## config.mk

```make
export PLATFORM = asap7
export DESIGN_NAME = xbar_slave_arbiter
export DESIGN_NICKNAME = d
export VERILOG_FILES = /design/src/rtl/xbar_slave_arbiter.sv
export SDC_FILE = /design/constraint.sdc
export NUM_CORES = 1
export LEC_CHECK = 0
export ABC_CLOCK_PERIOD_IN_PS = 405
export BUFFER_PORTS_ARGS = -buffer_cell BUFx4_ASAP7_75t_R
export CAP_MARGIN = 0
export CELL_PAD_IN_SITES_DETAIL_PLACEMENT = 1
export CELL_PAD_IN_SITES_GLOBAL_PLACEMENT = 2
export CORE_MARGIN = 1
export CORE_UTILIZATION = 17
export CORNER = BC
export DETAILED_ROUTE_END_ITERATION = 12
export GPL_TIMING_DRIVEN = 1
export PLACE_DENSITY = 0.83
export SLEW_MARGIN = 25
export SYNTH_ARGS = -nofsm -noshare
export SYNTH_HDL_FRONTEND = slang
export SYNTH_SLANG_ARGS = --single-unit
```

## constraint.sdc

```tcl
# times in ps, capacitances in fF
create_clock -name clk -period 405 [get_ports clk]
set_input_delay 40.5 -clock clk [delete_from_list [all_inputs] [get_ports clk]]
set_output_delay 40.5 -clock clk [all_outputs]
set_load 2 [all_outputs]
```

## src/rtl/xbar_slave_arbiter.sv

```systemverilog
// -----------------------------------------------------------------------------
// xbar_slave_arbiter
//
// Slave-port stage of the crossbar. It sits directly downstream of two master
// ports. It decodes each master's address MSB against SLAVE_ID and picks one
// hitting master (round-robin by default). It forwards that master's request to
// the slave, then routes the slave's ack, resp and rdata back to the winner.
// Only one transaction is in flight at a time; a read holds the port until the
// slave returns its response.
//
// Optional feature (compile-time macro XBAR_ARB_FIXED_PRIO_EN):
//   defined   -> fixed priority, master 0 wins whenever both masters hit;
//                no round-robin pointer exists.
//   undefined -> round-robin; the pointer flips to the non-granted master on
//                every slave ack.
//
// Ports:
//   clk, rst_in                 clock (rising edge), async active-low reset
//   mX_req/cmd/addr/wdata       master X request (cmd: 0 = read, 1 = write)
//   mX_ack                      request accepted, one-cycle pulse
//   mX_resp/rdata               read data valid pulse and data (0 otherwise)
//   s_req                       registered request to slave
//   s_cmd/s_addr/s_wdata        forwarded request fields, 0 while s_req = 0
//   s_ack, s_resp, s_rdata      slave handshake and read data
// -----------------------------------------------------------------------------
module xbar_slave_arbiter #(
    parameter int DATA_WIDTH = 16,
    parameter int ADDR_WIDTH = 32,
    parameter bit SLAVE_ID   = 1'b0
) (
    input  logic                  clk,
    input  logic                  rst_in,
    input  logic                  m0_req,
    input  logic                  m0_cmd,
    input  logic [ADDR_WIDTH-1:0] m0_addr,
    input  logic [DATA_WIDTH-1:0] m0_wdata,
    output logic                  m0_ack,
    output logic                  m0_resp,
    output logic [DATA_WIDTH-1:0] m0_rdata,
    input  logic                  m1_req,
    input  logic                  m1_cmd,
    input  logic [ADDR_WIDTH-1:0] m1_addr,
    input  logic [DATA_WIDTH-1:0] m1_wdata,
    output logic                  m1_ack,
    output logic                  m1_resp,
    output logic [DATA_WIDTH-1:0] m1_rdata,
    output logic                  s_req,
    output logic                  s_cmd,
    output logic [ADDR_WIDTH-1:0] s_addr,
    output logic [DATA_WIDTH-1:0] s_wdata,
    input  logic                  s_ack,
    input  logic                  s_resp,
    input  logic [DATA_WIDTH-1:0] s_rdata
);

    typedef enum logic [1:0] {
        IDLE      = 2'd0,
        GRANT     = 2'd1,
        WAIT_RESP = 2'd2
    } state_t;

    state_t state_q, state_d;
    logic   grant_q, grant_d;
    logic   s_req_q, s_req_d;
    logic   m0_hit, m1_hit;
    logic   tie_pick;
    logic   winner;
    logic   sel_cmd;
    logic [ADDR_WIDTH-1:0] sel_addr;
    logic [DATA_WIDTH-1:0] sel_wdata;

    assign m0_hit = m0_req && (m0_addr[ADDR_WIDTH-1] == SLAVE_ID);
    assign m1_hit = m1_req && (m1_addr[ADDR_WIDTH-1] == SLAVE_ID);

`ifdef XBAR_ARB_FIXED_PRIO_EN
    assign tie_pick = 1'b0;
`else
    logic rr_q, rr_d;
    assign tie_pick = rr_q;
`endif

    // Tie goes to tie_pick; otherwise the single hitting master (m1 iff it hits).
    assign winner = (m0_hit && m1_hit) ? tie_pick : m1_hit;

    assign sel_cmd   = grant_q ? m1_cmd   : m0_cmd;
    assign sel_addr  = grant_q ? m1_addr  : m0_addr;
    assign sel_wdata = grant_q ? m1_wdata : m0_wdata;

    assign s_req = s_req_q;

    always_comb begin
        state_d  = state_q;
        grant_d  = grant_q;
        s_req_d  = s_req_q;
`ifndef XBAR_ARB_FIXED_PRIO_EN
        rr_d     = rr_q;
`endif
        s_cmd    = 1'b0;
        s_addr   = '0;
        s_wdata  = '0;
        m0_ack   = 1'b0;
        m1_ack   = 1'b0;
        m0_resp  = 1'b0;
        m1_resp  = 1'b0;
        m0_rdata = '0;
        m1_rdata = '0;

        case (state_q)
            IDLE: begin
                if (m0_hit || m1_hit) begin
                    grant_d = winner;
                    s_req_d = 1'b1;
                    state_d = GRANT;
                end
            end
            GRANT: begin
                // Masters hold their request fields until acked, so a live mux
                // keeps the forwarded bus stable for the whole GRANT phase.
                s_cmd   = sel_cmd;
                s_addr  = sel_addr;
                s_wdata = sel_wdata;
                m0_ack  = s_ack && !grant_q;
                m1_ack  = s_ack && grant_q;
                if (s_ack) begin
                    s_req_d = 1'b0;
`ifndef XBAR_ARB_FIXED_PRIO_EN
                    rr_d    = ~grant_q;
`endif
                    state_d = sel_cmd ? IDLE : WAIT_RESP;
                end
            end
            WAIT_RESP: begin
                m0_resp = s_resp && !grant_q;
                m1_resp = s_resp && grant_q;
                // rdata is only meaningful alongside resp; keep it 0 otherwise.
                if (s_resp && !grant_q) m0_rdata = s_rdata;
                if (s_resp && grant_q)  m1_rdata = s_rdata;
                if (s_resp) begin
                    state_d = IDLE;
                end
            end
            default: begin
                state_d = IDLE;
                s_req_d = 1'b0;
            end
        endcase
    end

    always_ff @(posedge clk or negedge rst_in) begin
        if (!rst_in) begin
            state_q <= IDLE;
            grant_q <= 1'b0;
            s_req_q <= 1'b0;
        end else begin
            state_q <= state_d;
            grant_q <= grant_d;
            s_req_q <= s_req_d;
        end
    end

`ifndef XBAR_ARB_FIXED_PRIO_EN
    always_ff @(posedge clk or negedge rst_in) begin
        if (!rst_in) begin
            rr_q <= 1'b0;
        end else begin
            rr_q <= rr_d;
        end
    end
`endif

endmodule

```

==> Word-level counts from Yosys, hierarchy flattened <==
Cells that the tools add are included.
{ "totals": {"regBits": 5} }
{ "classes": {"n_bitwise": 4, "mux": 23, "eq_ne": 5, "n_reduce_logical": 14} }
{ "ops": {"columns": ["op", "n"], "rows": [
  ["16-bit two-way mux", 6],
  ["32-bit two-way mux", 2],
  ["1-bit two-way mux", 9],
  ["2-bit two-way mux", 4],
  ["1-bit logical AND", 7],
  ["2-bit inequality test (second input constant)", 3],
  ["2-bit one-hot mux with 3 select lines", 1],
  ["3-bit AND reduction", 2],
  ["1-bit inverter", 4],
  ["2-bit AND reduction", 2],
  ["1-bit one-hot mux with 3 select lines", 1],
  ["2-bit by 1-bit == test with 1-bit output (second input constant)", 1],
  ["2-bit == test (second input constant)", 1],
  ["2-bit logical NOT", 1],
  ["1-bit logical NOT", 1],
  ["1-bit logical OR", 1]
]} }

==> Depth between registers and ports, before layout <==
Gate-level depths: netlist of run 1.
{ "logic_depth": {"depth_word": 5, "mapped_depth": 4, "ltp_nobuf": 3} }

==> Worst setup path after synthesis of run 1 <==
Ideal clock, no wire load.
{ "synth_path": {"kind": "reg2out", "start": "reg grant_q", "end": "out m1_rdata[10]", "slack_ps": 224.7, "t_arrival_ps": 139.8, "path_stages_with_launch": 5, "path_buffers": 1, "required_ps": 364.5, "cell_sequence": "DFFASRHQNx1 > INVx3 > AND4x2 > BUFx12f > AND2x4"} }
{ "synth_between": {"elab_chain_len": 3} }
{ "synth_rtl": {"columns": ["item", "line_no", "text"], "rows": [
  ["start: declaration", "63", "logic grant_q, grant_d;"],
  ["start signal: assignment", "156", "grant_q <= grant_d;"],
  ["1-bit logical AND", "137", "if (s_resp && grant_q) m1_rdata = s_rdata;"],
  ["16-bit two-way mux", "137", null],
  ["16-bit two-way mux", "108", "case (state_q)"],
  ["end: declaration", "46", "output logic [DATA_WIDTH-1:0] m1_rdata,"]
]} }
No other way between the ends.

==> Final worst setup path of run 1 <==
{ "layout_path": {"start": "reg grant_q", "end": "out m1_rdata[0]"} }
Same word-level chain as after synthesis.

==> impl_metrics.toml, run 1 <==
[setup_path]
r2r_start = "state_q[0]"
criticalPathCategory = "register to primary output"
critPathLaunchType = "register"
r2r-end = "state_q[0]"
reg2reg_slack_ps = 221
worstPathMaxFanout = 52
end_kind = "primary output"
worstPathArrival_ps = 242
reg2regPathDepth = 3
cp_data_required_time_ps = 365

[grt]
grt_first_pass_wirelength_um = 1480
grt_pass1_vias = 2874
grt_start_max_net_pins = 53
grt.total_usage_pct = 6.45
grt_overflow = 0

[power]
p_sw_uw = 258
ir_worst_vdd_mv = 3.65
leakagePower_uw = 0.0336
p_comb_share_pct = 89.2
power_frac_clock_pct = 4.3
powerDensity_mw_per_mm2 = 15000
seq_power_share_pct = 6.5
switching_share_pct = 38.9
internal_power_uw = 406

[timing]
rsz0062_at_grt = "no"
final.setup.tns_ps = 0
fmax_mhz = 3540
post-route-min-period_ps = 282
worst_pin_slew_ps = 126
relSlewSlack_pct = 60.7
skew_ps = 0.815
setup_ws_ps = 123
fin_crit_sh_pct = 69.7
hold_viol = 0
finalSetupViolations = 0
drv_slew = 0

[floorplanning]
num_rows = 41
initial_core_util_pct = 17.6
die-area_um2 = 178
die_y_um = 13.4
die_x_um = 13.4
ios = 206
core-area_um2 = 125

[drt]
drc = 0
post_drt_wl_per_cell_um = 1.94
viasPerCell = 5.47
route.layer.m2.wl_um = 350
dr.first_iter.drc_count = 35
dr.pass1.iters = 3
vias = 2774
routed-wl-m4_um = 130
routed_wl_um = 983
m3WireLength_um = 374
antenna_left = 0

[synth]
synth_seq_cells = 5
syn_inst = 228
synth.avg_cell_area_um2 = 0.0962
ys_types = 23
ys_seq_area_share_pct = 8.64
yosysWarnings = 1
syn_area_um2 = 21.9

[clock_network]
postCtsSetupRepairBufs = 0
cts.sinks = 5
htree_levels = 1
cts_tree = "done"
cts-root-buf = "BUFx4"
hold_buffers = 0
post_cts_resized = 0
clock_latency_ps = 34
clk_pin_slew_ps = 8
cts_buffers = 3
clk_path_buf_depth = 2

[placed_design]
port_buffers = 205
place_hpwl_um = 847
pre_cts_ws_ps = 161
globalplace.congestion = 0.530

[finish]
final_util_pct = 35.5
drive_above_1_share_pct = 81.4
syn2layout_area_growth_pct = 102
nets = 546
n_antenna_cell = 0

[hold_path]
hp-class = "primary input to asynchronous set/reset pin"

[outcome]
outcome = "completed"

[run]
maxCapViolations = 0
## per-layer routing
metal / global-route usage, % / vias up
M6: 0 / 0
M2: 12.9 / 1290
M7: 0 / -
M3: 10.9 / 235
M5: 4.43 / 2
M4: 4.07 / 128
M1: - / 1119
## sequential cells by signal, indices dropped and copies added (netlist names)
register	flops
state_q	2
s_req	1
rr_q	1
grant_q	1
## cells in the mapped netlist
cell type | instances | area, um2
BUFx3 | 1 | 0.0875
AOI21x1 | 1 | 0.117
INVx2 | 1 | 0.0583
BUFx6f | 1 | 0.146
DFFASRHQNx1 | 5 | 1.90
AO32x1 | 1 | 0.117
AND2x4 | 9 | 1.31
AO22x1 | 2 | 0.262
OR4x1 | 1 | 0.102
INVx3 | 1 | 0.0729
AND4x2 | 2 | 0.233
AND3x1 | 2 | 0.175
OAI22x1 | 1 | 0.146
AND2x2 | 123 | 10.8
BUFx12f | 1 | 0.262
AO21x1 | 50 | 4.37
OR3x1 | 2 | 0.175
OAI21x1 | 1 | 0.117
TIEHIx1 | 1 | 0.0437
AND4x1 | 1 | 0.102
INVx1 | 6 | 0.262
NOR2x1 | 1 | 0.0875
BUFx2 | 14 | 1.02
## power by group through the flow
stage	clock (uW)	sequential [uW]	combinational (uW)
final	28.6	42.9	592
after global placement	0	43.2	599
after detailed placement	0	43.2	602
after floorplan	0	43.7	394
after CTS	29.1	43.0	603
after global routing	29.8	43.5	623
## per-stage QoR
stage               hold slack, ps  total power (uW)  instance area (um2)  std cells
global route                  4.11               696                 44.4        507
detailed placement            41.3               645                 44.0        503
global placement              40.8               642                 44.0        503
finish                        4.10               664                 44.4        507
CTS                           3.87               675                 44.4        507
floorplan                     23.6               438                 22.1        232
## how the worst max path moves through the flow
| stage | startpoint | end | slack [ps] |
|---|---|---|---|
| floorplan | grant_q | m1_rdata[10] | 225 |
| global placement | grant_q | m1_rdata[0] | 164 |
| detailed placement | grant_q | m1_rdata[0] | 161 |
| CTS | grant_q | m1_rdata[0] | 124 |
| global route | grant_q | m1_rdata[5] | 113 |
| finish | grant_q | m1_rdata[0] | 123 |
## logic make-up (layout without fill, tap and decap cells)
family	count (synthesis)	after routing	share of synthesized area (%)
buffers and inverters	25	218	8.71
other	1	5	0.199
AOI/OAI and AO/OA	56	56	23.4
DFF	5	5	8.64
and+or+nand+nor	141	141	59.0
## cell usage in the layout (no fill, tap or decap), drive strengths merged
cell type  count
AND2         132
AND3           2
AND4           3
AO21          50
AO22           2
AO32           1
AOI21          1
BUF          210
DFFASRHQN      5
INV            8
NOR2           1
OAI21          1
OAI22          1
OR3            2
OR4            1
TIEHI          5
## area by class of cell
type / instances / area (um2)
multi-input combinational: 197 / 18.1
sequential: 5 / 1.90
tap: 82 / 2.39
clock buffer: 4 / 0.379
tie: 5 / 0.219
inverter: 8 / 0.394
timing repair buffer: 206 / 21.0
fill: 834 / 80.6
## critical path, stage by stage, from the launching register on
cell and delay [ps]:
DFFASRHQNx1 47, INVx3 40, AND4x2 65, AND2x2 23, BUFx4 18
Note: power is estimated with default switching activity, not from simulation.
==> run 2: changes to the inputs <==
--- a/config.mk
+++ b/config.mk
@@ -5,17 +5,17 @@
 export SDC_FILE = /design/constraint.sdc
 export NUM_CORES = 1
 export LEC_CHECK = 0
-export ABC_CLOCK_PERIOD_IN_PS = 405
+export ABC_CLOCK_PERIOD_IN_PS = 300
 export BUFFER_PORTS_ARGS = -buffer_cell BUFx4_ASAP7_75t_R
 export CAP_MARGIN = 0
 export CELL_PAD_IN_SITES_DETAIL_PLACEMENT = 1
 export CELL_PAD_IN_SITES_GLOBAL_PLACEMENT = 2
 export CORE_MARGIN = 1
-export CORE_UTILIZATION = 17
+export CORE_UTILIZATION = 16
 export CORNER = BC
 export DETAILED_ROUTE_END_ITERATION = 12
 export GPL_TIMING_DRIVEN = 1
-export PLACE_DENSITY = 0.83
+export PLACE_DENSITY = 0.78
 export SLEW_MARGIN = 25
 export SYNTH_ARGS = -nofsm -noshare
 export SYNTH_HDL_FRONTEND = slang
==> constraint.sdc (replaced) <==
# times in ps, capacitances in fF
create_clock -name clk -period 300 [get_ports clk]
set_input_delay 30 -clock clk [delete_from_list [all_inputs] [get_ports clk]]
set_output_delay 30 -clock clk [all_outputs]
set_load 2 [all_outputs]
==> run 2 against run 1 <==
Utilization fell by 2.4 points; register-to-register slack worse by 100 ps; combinational power grew 35%; clock skew decreased by 0.24 ps; sequential share of layout area hardly changed; critical path depth unchanged; flip-flop and latch count stayed put; first-iteration DRC count grew 86%; non-clock buffer count increased by 4.
==> impl_metrics.toml, run 2 (same netlist as run 1, synthesis figures left out) <==
[clock_network]
clk_path_buf_depth = 2
postCtsSetupRepairBufs = 0
cts_tree = "done"
post_cts_resized = 0
cts.sinks = 5
cts-root-buf = "BUFx4"
cts_buffers = 3
htree_levels = 1
clk_pin_slew_ps = 8
clock_latency_ps = 33

[setup_path]
cp-startpoint = "state_q[0]"
cpPeakStageDelay_ps = 54
criticalPathCategory = "register to primary output"
path_common_cell = "AND2x2"
critPathLaunchType = "register"
end_kind = "primary output"
worstPathArrival_ps = 226
slowest_stage = "AND2x2"
worstPathMaxFanout = 50
r2r_start = "state_q[0]"
reg2reg_slack_ps = 116
crit_chain = "INVx1 -> AND2x2 -> AND2x2 -> BUFx4"
cp_data_required_time_ps = 270

[grt]
grt.total_usage_pct = 6.34
grt_start_max_net_pins = 51
grt_overflow = 0
grt_first_pass_wirelength_um = 1540
grt_pass1_vias = 2913

[placed_design]
place_area_um2 = 44.4
port_buffers = 205
place_hpwl_um = 864
globalplace.congestion = 0.553

[timing]
drv_slew = 0
rsz0062_at_grt = "no"
final.setup.tns_ps = 0
hold_viol = 0
post-route-min-period_ps = 256
fmax_mhz = 3910
finalSetupViolations = 0
fin_crit_sh_pct = 85.2
relSlewSlack_pct = 61.8
skew_ps = 0.571
worst_pin_slew_ps = 122

[finish]
nets = 550
syn2layout_area_growth_pct = 104
largest_register_ffs = 2
n_antenna_cell = 0
largest_register = "state_q"
final_common_cell = "BUFx4"
final_util_pct = 33.1
drive_above_1_share_pct = 81.6
final_cell_mix = "208 x BUFx4, 123 x AND2x2, 50 x AO21x1"
post-route-cell-area_um2 = 44.8
fill_cells = 875

[floorplanning]
die-area_um2 = 188
die_x_um = 13.7
num_rows = 43
initial_core_util_pct = 16.2
core-area_um2 = 135
ios = 206
die_y_um = 13.7

[drt]
routed_wl_um = 989
viasPerCell = 5.34
dr.first_iter.drc_count = 65
vias = 2748
drc = 0
post_drt_wl_per_cell_um = 1.92
dr.pass1.iters = 2
antenna_left = 0

[run]
maxCapViolations = 0

[power]
ir_worst_vdd_mv = 3.50
leakagePower_uw = 0.0339
powerDensity_mw_per_mm2 = 20100

[hold_path]
hp-class = "primary input to asynchronous set/reset pin"

[outcome]
outcome = "completed"
run 2: changes by cell type in the layout (fill, tap and decap cells not counted):
| cell | before | now |
|---|---|---|
| BUFx2 | 1 | 2 |
| BUFx3 | 1 | 4 |
run 2: worst paths after layout:
| kind | end | cells after the start |
|---|---|---|
| worst min-delay path | rr_q | 2 |
| min in group clk | state_q[1] | 3 |
| worst max register to register | state_q[0] | 3 |
| worst max-delay path | s_wdata[4] | 4 |
| max in group asynchronous | s_req | 2 |
| worst min register to register | rr_q | 1 |
run 2: layout make-up:
cell class                 instances  area, um2  share of cell area [%]
clock buffer                       4      0.379                   0.846
inverter                           8      0.394                   0.878
tie                                5      0.219                   0.488
timing repair buffer             210       21.3                    47.6
multi-input combinational        197       18.1                    40.3
sequential                         5       1.90                    4.23
tap                               86       2.51                    5.60
run 2: power by group:
| group | leakage, uW | internal, uW | switching (uW) | total (uW) |
|---|---|---|---|---|
| Clock | 0.000272 | 27.9 | 10.3 | 38.2 |
| Sequential | 0.000585 | 43.2 | 21.7 | 64.9 |
| Combinational | 0.0330 | 483 | 316 | 798 |
run 2: timing repair:
action / 4_1_cts / 5_1_grt
setup endpoints to repair: 0 / 0
hold buffers: 1 / 0
endpoints found under the hold margin: 5 / 0
run 2: metal layers:
layer	GRT usage (%)	vias to the layer above	routed length (um)	share of wire (%)
M1	-	1127	-	-
M2	12.0	1256	344	35
M3	11.1	230	399	40
M4	3.45	135	109	11
M5	4.98	0	136	14
M6	0	0	0	0
M7	0	-	0	0
run 2: worst max-delay path, delay by kind of cell (launching register included):
family	cells	cell delay (ps)
simple gates	2	88
flops	1	53
buf+inv	2	37
run 2: metrics by stage:
stage          worst slack [ps]  instances  power (uW)  hold WS, ps
3_5_place_dp               82.0        510         879         30.3
3_3_place_gp               84.7        510         876         30.3
4_1_cts                    45.6        515         918         4.88
6_report                   44.3        515         902         5.35
2_1_floorplan               130        232         591         13.1
5_1_grt                    32.6        515         946         5.47
==> run 3: changes to the inputs <==
--- a/config.mk
+++ b/config.mk
@@ -13,8 +13,10 @@
 export CORE_MARGIN = 1
 export CORE_UTILIZATION = 16
 export CORNER = BC
+export CTS_CLUSTER_DIAMETER = 10
 export DETAILED_ROUTE_END_ITERATION = 12
 export GPL_TIMING_DRIVEN = 1
+export HOLD_SLACK_MARGIN = 15.0
 export PLACE_DENSITY = 0.78
 export SLEW_MARGIN = 25
 export SYNTH_ARGS = -nofsm -noshare
==> run 3 against run 2 <==
Total power hardly changed; clock skew barely moved; combinational power about the same; global-route usage about the same; wire length grew 0.10%; highest routed layer unchanged; register-to-register slack barely moved.
==> impl_metrics.toml, run 3 (same netlist as run 1, synthesis figures left out) <==
[floorplanning]
die_x_um = 13.7
initial_core_util_pct = 16.2
core-area_um2 = 135
ios = 206
die-area_um2 = 188
die_y_um = 13.7
num_rows = 43

[hold_path]
hp-start = "s_resp"
hold_path_depth = 3
min_delay_worst_endpoint = "state_q[1]"
hp-class = "primary input to register"

[run]
maxCapViolations = 0

[drt]
antenna_left = 0
dr.first_iter.drc_count = 56
post_drt_wl_per_cell_um = 1.92
drc = 0
viasPerCell = 5.32
vias = 2743
dr.pass1.iters = 2
routed_wl_um = 990

[grt]
grt.total_usage_pct = 6.35
grt_first_pass_wirelength_um = 1550
grt_pass1_vias = 2923
grt_overflow = 0
grt_start_max_net_pins = 51

[setup_path]
r2r-end = "state_q[0]"
reg2reg_slack_ps = 115
end_kind = "primary output"
reg2regPathDepth = 3
slowest_stage = "DFFASRHQNx1"
r2r_start = "state_q[0]"
critPathLaunchType = "register"
worstPathArrival_ps = 227
path_common_cell = "AND2x2"
worstPathMaxFanout = 50
cpPeakStageDelay_ps = 54
cp_data_required_time_ps = 270
crit_chain = "INVx1 -> AND2x2 -> AND2x2 -> BUFx4"
criticalPathCategory = "register to primary output"

[power]
powerDensity_mw_per_mm2 = 20100
ir_worst_vdd_mv = 3.51
leakagePower_uw = 0.0339

[finish]
final_cell_mix = "208 x BUFx4, 123 x AND2x2, 50 x AO21x1"
final_common_cell = "BUFx4"
fill_cells = 875
seqCellArea_um2 = 1.90
largest_register = "state_q"
final_cells = 516
n_antenna_cell = 0
syn2layout_area_growth_pct = 105
multi_input_area_um2 = 18.1
drive_above_1_share_pct = 81.6
nets = 551
largest_register_ffs = 2

[placed_design]
globalplace.congestion = 0.553
place_hpwl_um = 864
dp_cells = 510
port_buffers = 205

[timing]
skew_ps = 0.567
relSlewSlack_pct = 61.8
final.setup.tns_ps = 0
post-route-min-period_ps = 257
hold_viol = 0
drv_slew = 0
fmax_mhz = 3890
fin_crit_sh_pct = 85.6
worst_pin_slew_ps = 122
finalSetupViolations = 0
rsz0062_at_grt = "no"

[clock_network]
cts-root-buf = "BUFx4"
cts.sinks = 5
post_cts_resized = 0
cts_tree = "done"
clk_path_buf_depth = 2
htree_levels = 1
clock_latency_ps = 33
cts_buffers = 3
clk_pin_slew_ps = 8

[outcome]
outcome = "completed"
-- run 3: changes by cell type in the layout (fill, tap and decap cells not counted) --
cell and delta:
BUFx2 +1
-- run 3: worst max path at each step --
stage,endpoint,start
finish,s_wdata[4],state_q[0]
floorplan,m1_rdata[10],grant_q
global route,s_wdata[4],state_q[0]
CTS,s_wdata[10],state_q[0]
detailed placement,s_wdata[10],state_q[0]
global placement,s_wdata[11],state_q[0]
-- run 3: what timing repair did --
action | 4_1_cts | 5_1_grt
hold endpoints to repair | 5 | 0
hold buffers | 2 | 0
setup buffers | 0 | 0
-- run 3: power by group --
part           internal, uW  leakage (uW)  switching [uW]
Clock                  27.9      0.000272            10.3
Combinational           483        0.0330             316
Sequential             43.2      0.000585            21.9
Total                   554        0.0339             348
-- run 3: critical path, delay by kind of cell, from the launching register on --
kind / cells / cell delay (ps)
DFF: 1 / 54
buffers and inverters: 2 / 37
and+or+nand+nor: 2 / 88
-- run 3: cell type report --
class | count | share of cell area (%)
repair buffers | 211 | 47.7
clock buffers | 4 | 0.844
inverters | 8 | 0.877
tie cells | 5 | 0.487
flip-flops and latches | 5 | 4.22
multi-input cells | 197 | 40.3
well taps | 86 | 5.59
-- run 3: metal layers --
layer  share of wire [%]  track usage, %  vias to the layer above  wire length, um
M1                     -               -                     1129                -
M2                    35            12.0                     1245              344
M3                    40            11.1                      234              399
M4                    11            3.45                      135              110
M5                    14            4.98                        0              136
M6                     0               0                        0                0
M7                     0               0                        -                0
-- run 3: through the flow --
step	power (uW)	worst slack, ps	util [%]	hold WS, ps	area, um2
after detailed placement	879	82.0	32.8	30.3	44.4
final	902	43.2	33.2	19.3	44.9
after global placement	876	84.7	32.8	30.3	44.4
after CTS	918	45.6	33.2	18.7	44.9
after floorplan	591	130	-	13.1	22.1
after global routing	946	32.6	33.2	19.9	44.9
